--- config.mk ---
export PLATFORM = ihp-sg13g2
export DESIGN_NAME = pwm_multi
export DESIGN_NICKNAME = d
export VERILOG_FILES = /design/src/rtl/pwm_multi.sv
export SDC_FILE = /design/constraint.sdc
export NUM_CORES = 1
export LEC_CHECK = 0
export BUFFER_PORTS_ARGS = -buffer_cell sg13g2_buf_2
export CORE_MARGIN = 25
export CORE_UTILIZATION = 40
export CTS_BUF_LIST = sg13g2_buf_8
export DETAILED_ROUTE_END_ITERATION = 8
export PLACE_DENSITY = 0.6
export SYNTH_ARGS = -nofsm -noshare
export SYNTH_HDL_FRONTEND = slang
export SYNTH_SLANG_ARGS = --single-unit
--- constraint.sdc ---
create_clock -name clk -period 2 [get_ports clk]
set_input_delay 0 -clock clk [delete_from_list [all_inputs] [get_ports clk]]
set_output_delay 0 -clock clk [all_outputs]
set_load 0.01 [all_outputs]
--- src/rtl/pwm_multi.sv ---
// Multi-channel PWM with a shared prescaled period counter, edge/center-aligned
// counting, double-buffered per-channel duties and a period-start strobe.
module pwm_multi #(
    parameter int unsigned NCH     = 4,
    parameter int unsigned XLEN    = 8,
    parameter int unsigned PRESC_W = 8,
    localparam int unsigned CHW    = (NCH > 1) ? $clog2(NCH) : 1
) (
    input  logic               clk,
    input  logic               rst,
    input  logic               en,
    input  logic               mode,
    input  logic [PRESC_W-1:0] prescale,
    input  logic [XLEN-1:0]    period,
    input  logic               wr_en,
    input  logic [CHW-1:0]     wr_ch,
    input  logic [XLEN-1:0]    wr_duty,
    output logic [NCH-1:0]     out,
    output logic               period_start
);

    logic [PRESC_W-1:0] presc_cnt;
    logic [XLEN-1:0]    cnt;
    logic               dir_down;
    logic [XLEN-1:0]    period_act;
    logic               mode_act;
    logic [XLEN-1:0]    shadow   [NCH];
    logic [XLEN-1:0]    duty_act [NCH];

    logic [XLEN-1:0]    cnt_nxt;
    logic               dir_nxt;
    logic               tick;
    logic               boundary;

    // Next counter value/direction for the coming tick; boundary = next cnt is 0
    always_comb begin
        tick    = (presc_cnt == prescale);
        cnt_nxt = cnt;
        dir_nxt = dir_down;
        if (period_act == '0) begin
            cnt_nxt = '0;
            dir_nxt = 1'b0;
        end else if (!mode_act) begin
            cnt_nxt = (cnt >= period_act) ? '0 : cnt + XLEN'(1);
            dir_nxt = 1'b0;
        end else if (!dir_down) begin
            cnt_nxt = cnt + XLEN'(1);
            dir_nxt = (cnt_nxt >= period_act);
        end else begin
            cnt_nxt = cnt - XLEN'(1);
            dir_nxt = (cnt_nxt != '0);
        end
        boundary = tick && (cnt_nxt == '0);
    end

    always_ff @(posedge clk) begin
        if (rst) begin
            presc_cnt    <= '0;
            cnt          <= '0;
            dir_down     <= 1'b0;
            period_act   <= '0;
            mode_act     <= 1'b0;
            out          <= '0;
            period_start <= 1'b0;
            for (int unsigned i = 0; i < NCH; i++) begin
                shadow[i]   <= '0;
                duty_act[i] <= '0;
            end
        end else begin
            // Compare uses the pre-edge cnt, so out lags cnt by one clock
            for (int unsigned i = 0; i < NCH; i++) begin
                out[i] <= en && (cnt < duty_act[i]);
                if (wr_en && (wr_ch == CHW'(i)))
                    shadow[i] <= wr_duty;
            end
            period_start <= 1'b0;

            if (!en) begin
                // Disabled: hold the counter at its start point, keep active copies current
                presc_cnt  <= '0;
                cnt        <= '0;
                dir_down   <= 1'b0;
                period_act <= period;
                mode_act   <= mode;
                for (int unsigned i = 0; i < NCH; i++)
                    duty_act[i] <= shadow[i];
            end else if (tick) begin
                presc_cnt <= '0;
                cnt       <= cnt_nxt;
                dir_down  <= dir_nxt;
                if (boundary) begin
                    period_start <= 1'b1;
                    period_act   <= period;
                    mode_act     <= mode;
                    for (int unsigned i = 0; i < NCH; i++)
                        duty_act[i] <= shadow[i];
                end
            end else begin
                presc_cnt <= presc_cnt + PRESC_W'(1);
            end
        end
    end

endmodule

==> key figures, run 1 <==
Placed design
  • # port buffers: 35
  • Placed cell area: 10900 um^2
  • DP Wirelength: 14300 um
  • Pre-CTS setup slack: 0.163 ns
  • Inst Count DP: 729
  • Routability cong.: 0.481

Final layout
  • Ant. Diodes: 0
  • Nets: 790
  • Cell area after layout: 11500 um^2
  • Non-Filler Instances: 758
  • Ratio of cells with drive above 1 in the final layout: 0.0844
  • Area grow syn2layout: 13.9%
  • Fillers: 1437

Status
  • Outcome: complete, but fails checks
  • Violated checks: fanout limit

Critical path
  • R2R Path End: duty_act[3][4]
  • CP Launch Type: register
  • Crit path kind: register to register
  • Worst r2r path cells: 9
  • Worst path arrival time: 2.00 ns
  • Worst path required time: 2.12 ns
  • Crit end category: register
  • Reg2Reg Setup Slack: 0.12 ns
  • R2R Path Start: cnt[0]
  • Maximum net fanout on the critical path: 8

Power
  • Leak pwr: 862 nW
  • Internal Power: 3.38 mW
  • Comb pwr share: 0.065
  • Switching share of power: 0.155
  • Power share of the clock group: 0.273
  • Total power draw: 4.00 mW
  • Flop pwr share: 0.663
  • Net Switching: 0.619 mW
  • Pwr dens: 348 nW/um^2
  • VDD IR max: 8.01 mV

GRT
  • Total GRT Usage: 0.0552
  • Number of global-route vias before repair: 4443
  • Largest net degree at the start of global routing: 17
  • First-pass GRT wire length: 28300 um
  • Initial antenna violation count: 0
  • Grt total ovfl: 0

Die
  • Well tap count: 0
  • Die width: 209 um
  • Io pins: 36
  • Initial Utilization: 0.412
  • Full die area: 43600 um^2
  • # rows: 41
  • Chip Height: 209 um
  • CORE AREA: 24500 um^2

Timing
  • Fmax: 0.531 GHz
  • Tcrit/Tclk final: 0.941
  • Worst slew pin tran: 0.607 ns
  • Worst setup margin: 0.117 ns
  • Relative slew slack: 0.758
  • Pins over their fanout limit: 1
  • Final hold vios: 0
  • Final Skew: 0.00444 ns
  • Final setup vio count: 0
  • Slew Viols, Final: 0
  • Final min period: 1.88 ns
  • Hold WS: 0.0243 ns

Route
  • Via/cell ratio: 5.70
  • 1st-iter DRT viols: 283
  • First-pass DRT Iterations: 4
  • Final ANT Viol Nets: 0
  • DRC viols: 0
  • Final wirelength: 17800 um
  • Via count: 4317
  • Post-DR wirelength/cell: 23.5 um

Synth
  • Largest cells by area after synthesis: dfrbpq_1 (46%), mux2_1 (13%), nor2b_1 (6.0%)
  • Netlist cell types: 34
  • Compound-Gate Fraction of Synth Area: 0.0899
  • Avg Cell Area, Syn: 16.9 um^2
  • Post-synth top cells: dfrbpq_1 (95), mux2_1 (73), nor2b_1 (67)
  • Mapped Cells: 597
  • Syn. warnings: 1
  • Register bit count reported by yosys: 95
  • XOR/XNOR Fraction of Synth Area: 0.0259
  • Simple-Gate Fraction of Synth Area: 0.220
  • Synth top area share: 0.461
  • Post-synthesis mux area share: 0.131
  • Count leader, synth: dfrbpq_1
  • Yosys top cell by area: dfrbpq_1
  • Largest family of logic cells by synthesized area: simple AND/OR/NAND/NOR gates
  • Post-Syn Area: 10100 um^2
  • Main synth FF type: dfrbpq_1
  • Post-synthesis sequential area ratio: 0.461

Clock tree
  • Number of clock sinks: 95
  • Worst-Skew Late Latency: 0.24 ns
  • CTS tree: done
  • Clk pin slew, worst setup/hold paths: 0.03 ns
  • Buffer levels on the longest clock path: 2
  • CTS H-tree lvls: 4
  • Root Buffer: buf_8
  • Post-CTS sizing: 0
  • Num CTS Buffers: 17

Job
  • # Max-Cap Violations: 0

Hold path
  • Min-Delay Startpoint: period[2]
  • Worst min-delay path endpoint: period_act[2]
  • WHS Path Cells: 3
  • Worst min path class: input port to register
==> metal layers <==
| layer | GRT usage | wire [um] | vias up | part of all wire |
|---|---|---|---|---|
| Metal1 | - | - | 2341 | - |
| Metal2 | 0.145 | 9770 | 1853 | 0.55 |
| Metal3 | 0.0816 | 7330 | 123 | 0.41 |
| Metal4 | 0.000887 | 686 | 0 | 0.039 |
| Metal5 | 0 | 0 | - | 0 |
==> cell type report <==
cell class	count	area, um^2	area share
timing repair buffer	92	856	0.0745
multi-input combinational	425	4710	0.410
clock inverter	1	5.44	0.000473
sequential	95	4650	0.405
inverter	33	180	0.0156
clock buffer	17	401	0.0349
tie	95	689	0.0600
==> flip-flops by register name (all words and copies together), names as in the netlist <==
signal        flops
cnt               8
dir_down          1
duty_act         32
mode_act          1
out               4
period_act        8
period_start      1
presc_cnt         8
shadow           32
==> repair_timing <==
action | CTS | global route
setup buffers | 0 | 3
endpoints found under the hold margin | 32 | 0
setup endpoints to repair | 0 | 6
hold buffers | 8 | 0
==> layout by cell type, fill, tap and decap left out, types with 12 or more instances in the layout <==
cell	instances
a221oi_1	12
nor3_1	12
o21ai_1	38
inv_1	34
nor2_1	58
mux2_1	73
xor2_1	12
dfrbpq_1	95
buf_8	20
nor2b_1	67
a21oi_1	26
buf_1	44
nor4_1	13
nand3_1	13
tiehi	95
buf_2	37
nand2b_1	14
nand2_1	27
==> cell families after synthesis <==
logic type      count (synthesis)
compound gates                 89
buf+inv                        76
flops                          95
mux                            73
other cells                     1
simple gates                  245
xor+xnor                       18
==> stage by stage <==
| step | TNS (ns) | utilization |
|---|---|---|
| after floorplan | 0 | - |
| after global placement | 0 | 0.447 |
| after detailed placement | 0 | 0.447 |
| after CTS | 0 | 0.469 |
| after global routing | -0.00424 | 0.470 |
| final | 0 | 0.470 |
==> power groups by stage <==
stage	combinational (mW)	sequential [mW]	clock [mW]
after floorplan	0.195	2.67	0
after global placement	0.242	2.68	0
after detailed placement	0.247	2.68	0
after CTS	0.257	2.65	1.12
after global routing	0.285	2.65	1.19
final	0.258	2.65	1.09
==> worst max-delay path by stage <==
stage / startpoint / endpoint / slack (ns)
detailed placement: dir_down / duty_act[0][5] / 0.16
global placement: dir_down / duty_act[0][4] / 0.24
floorplan: cnt[4] / duty_act[0][2] / 0.53
global route: dir_down / duty_act[3][4] / -0.004
finish: cnt[0] / duty_act[3][4] / 0.12
CTS: dir_down / duty_act[3][4] / 0.17
==> critical path, stage by stage (launching register included) <==
cell and delay, ns:
dfrbpq_1 0.24, nand3b_1 0.20, nor4_2 0.25, nor2_2 0.09, a221oi_1 0.16, or3_1 0.15, and3_1 0.25, buf_8 0.15
buf_1 0.11, mux2_1 0.17
Note: power is estimated with default switching activity, not from simulation.
==> run 2, diff against run 1 <==
Settings changed: CORE_MARGIN 25 to default.
==> run 2 against run 1 <==
The flow still finishes with violations (fanout limit). Total power grew 0.14%. Critical path depth increased by 2. Utilization grew 0.18 points. Largest power group unchanged. Sequential cell count stayed put. Fmax increased by 6.8%. Wire length grew 0.25%. Final area increased by 0.68%. Worst setup slack better by 0.12 ns. Highest routed layer unchanged. Register-to-register slack better by 0.12 ns. Clock skew increased by 0.0070 ns. Global-route usage up 1.0 points.
==> key figures, run 2 (synthesis results as in run 1) <==
Clock tree
  • Number of clock sinks: 95
  • CTS H-tree lvls: 4
  • Num CTS Buffers: 17
  • Clk pin slew, worst setup/hold paths: 0.03 ns
  • Buffer levels on the longest clock path: 2
  • Worst-Skew Late Latency: 0.24 ns
  • Root Buffer: buf_8
  • CTS tree: done
  • Post-CTS sizing: 0

GRT
  • Metal3 Use GR: 0.0967
  • Initial antenna violation count: 0
  • Grt total ovfl: 0
  • Largest net degree at the start of global routing: 17
  • Metal2 usage: 0.171
  • First-pass GRT wire length: 28300 um
  • Number of global-route vias before repair: 4508
  • Total GRT Usage: 0.0656
  • Layer with the highest usage: Metal2
  • GRT Metal4 Usage: 0.00285

Die
  • # rows: 41
  • Die width: 194 um
  • CORE AREA: 24500 um^2
  • Io pins: 36
  • Full die area: 37600 um^2
  • Chip Height: 194 um
  • Well tap count: 0
  • Initial Utilization: 0.411

Status
  • Violated checks: fanout limit
  • Outcome: complete, but fails checks

Timing
  • Fmax: 0.567 GHz
  • Final hold vios: 0
  • Tcrit/Tclk final: 0.881
  • Pins over their fanout limit: 1
  • Setup repair after global routing missed its margin: false
  • Relative slew slack: 0.776
  • Final setup vio count: 0
  • Final Skew: 0.0114 ns
  • Worst slew pin tran: 0.561 ns
  • Hold WS: 0.0351 ns
  • Final min period: 1.76 ns
  • Setup TNS: 0 ns
  • Worst setup margin: 0.238 ns
  • Slew Viols, Final: 0

Critical path
  • Worst path arrival time: 1.87 ns
  • Worst path required time: 2.11 ns
  • Crit end category: register
  • Crit path kind: register to register
  • Maximum net fanout on the critical path: 8
  • CP Launch Type: register

Placed design
  • Pre-CTS setup slack: 0.249 ns
  • Inst Count DP: 731
  • DP Wirelength: 14200 um
  • Placed cell area: 10900 um^2
  • Routability cong.: 0.486
  • # port buffers: 35

Final layout
  • Non-Filler Instances: 765
  • FF+latch area: 4650 um^2
  • Layout Utilization: 0.471
  • Fillers: 1449
  • Most frequent cells in the layout: dfrbpq_1 (95), tiehi (95), mux2_1 (73)
  • Cell area after layout: 11600 um^2
  • Ant. Diodes: 0
  • Area of the multi-input gates: 4710 um^2
  • Area grow syn2layout: 14.7%
  • Nets: 797
  • Biggest regs: duty_act (32), shadow (32)
  • Ratio of cells with drive above 1 in the final layout: 0.0824

Power
  • Pwr dens: 346 nW/um^2
  • VDD IR max: 6.80 mV
  • Total power draw: 4.01 mW
  • Leak pwr: 861 nW

Route
  • Via count: 4368
  • Post-DR wirelength/cell: 23.3 um
  • DRC viols: 0
  • 1st-iter DRT viols: 215
  • Via/cell ratio: 5.71
  • Final ANT Viol Nets: 0
  • Final wirelength: 17800 um
  • First-pass DRT Iterations: 4

Job
  • # Max-Cap Violations: 0

Hold path
  • Worst min path class: input port to register
==> run 2: cell types whose count changed in the layout (fill, tap and decap cells not counted) <==
| cell | change |
|---|---|
| buf_2 | +2 |
| dlygate4sd3_1 | +8 |
| buf_8 | -3 |
==> run 2: critical path: stages, from the launching register on <==
cell	delay, ns
dfrbpq_1	0.22
buf_1	0.14
buf_1	0.14
nor2b_1	0.08
o21ai_1	0.08
o21ai_1	0.06
a21oi_2	0.11
o21ai_1	0.13
and3_1	0.16
buf_2	0.14
buf_2	0.17
mux2_1	0.19
==> run 2: area by class of cell <==
cell class / instances / share of cell area
clock buffer: 17 / 0.0346
timing repair buffer: 99 / 0.0807
clock inverter: 1 / 0.000470
inverter: 33 / 0.0155
sequential: 95 / 0.402
tie: 95 / 0.0596
multi-input combinational: 425 / 0.407
==> run 2: repair_timing <==
action                                 in CTS  in global routing
hold buffers                                8                  8
setup buffers                               0                  0
endpoints found under the hold margin      32                  8
==> run 2: final timing paths <==
check                       from              to  slack, ns  cells after the start
hold / removal         period[0]   period_act[0]       0.04                      3
setup / recovery          cnt[1]  duty_act[3][3]       0.24                     11
setup reg to reg          cnt[1]  duty_act[3][3]       0.24                     11
hold reg to reg   duty_act[3][7]          out[3]       0.33                      2
==> run 2: per-layer routing <==
metal | vias up | wire length [um]
Metal1 | 2354 | -
Metal2 | 1910 | 10000
Metal3 | 104 | 7200
Metal4 | 0 | 630
Metal5 | - | 0
==> run 2: where the power goes <==
part | internal (mW) | switching [mW]
logic | 0.132 | 0.134
registers | 2.63 | 0.0186
clock network | 0.620 | 0.468
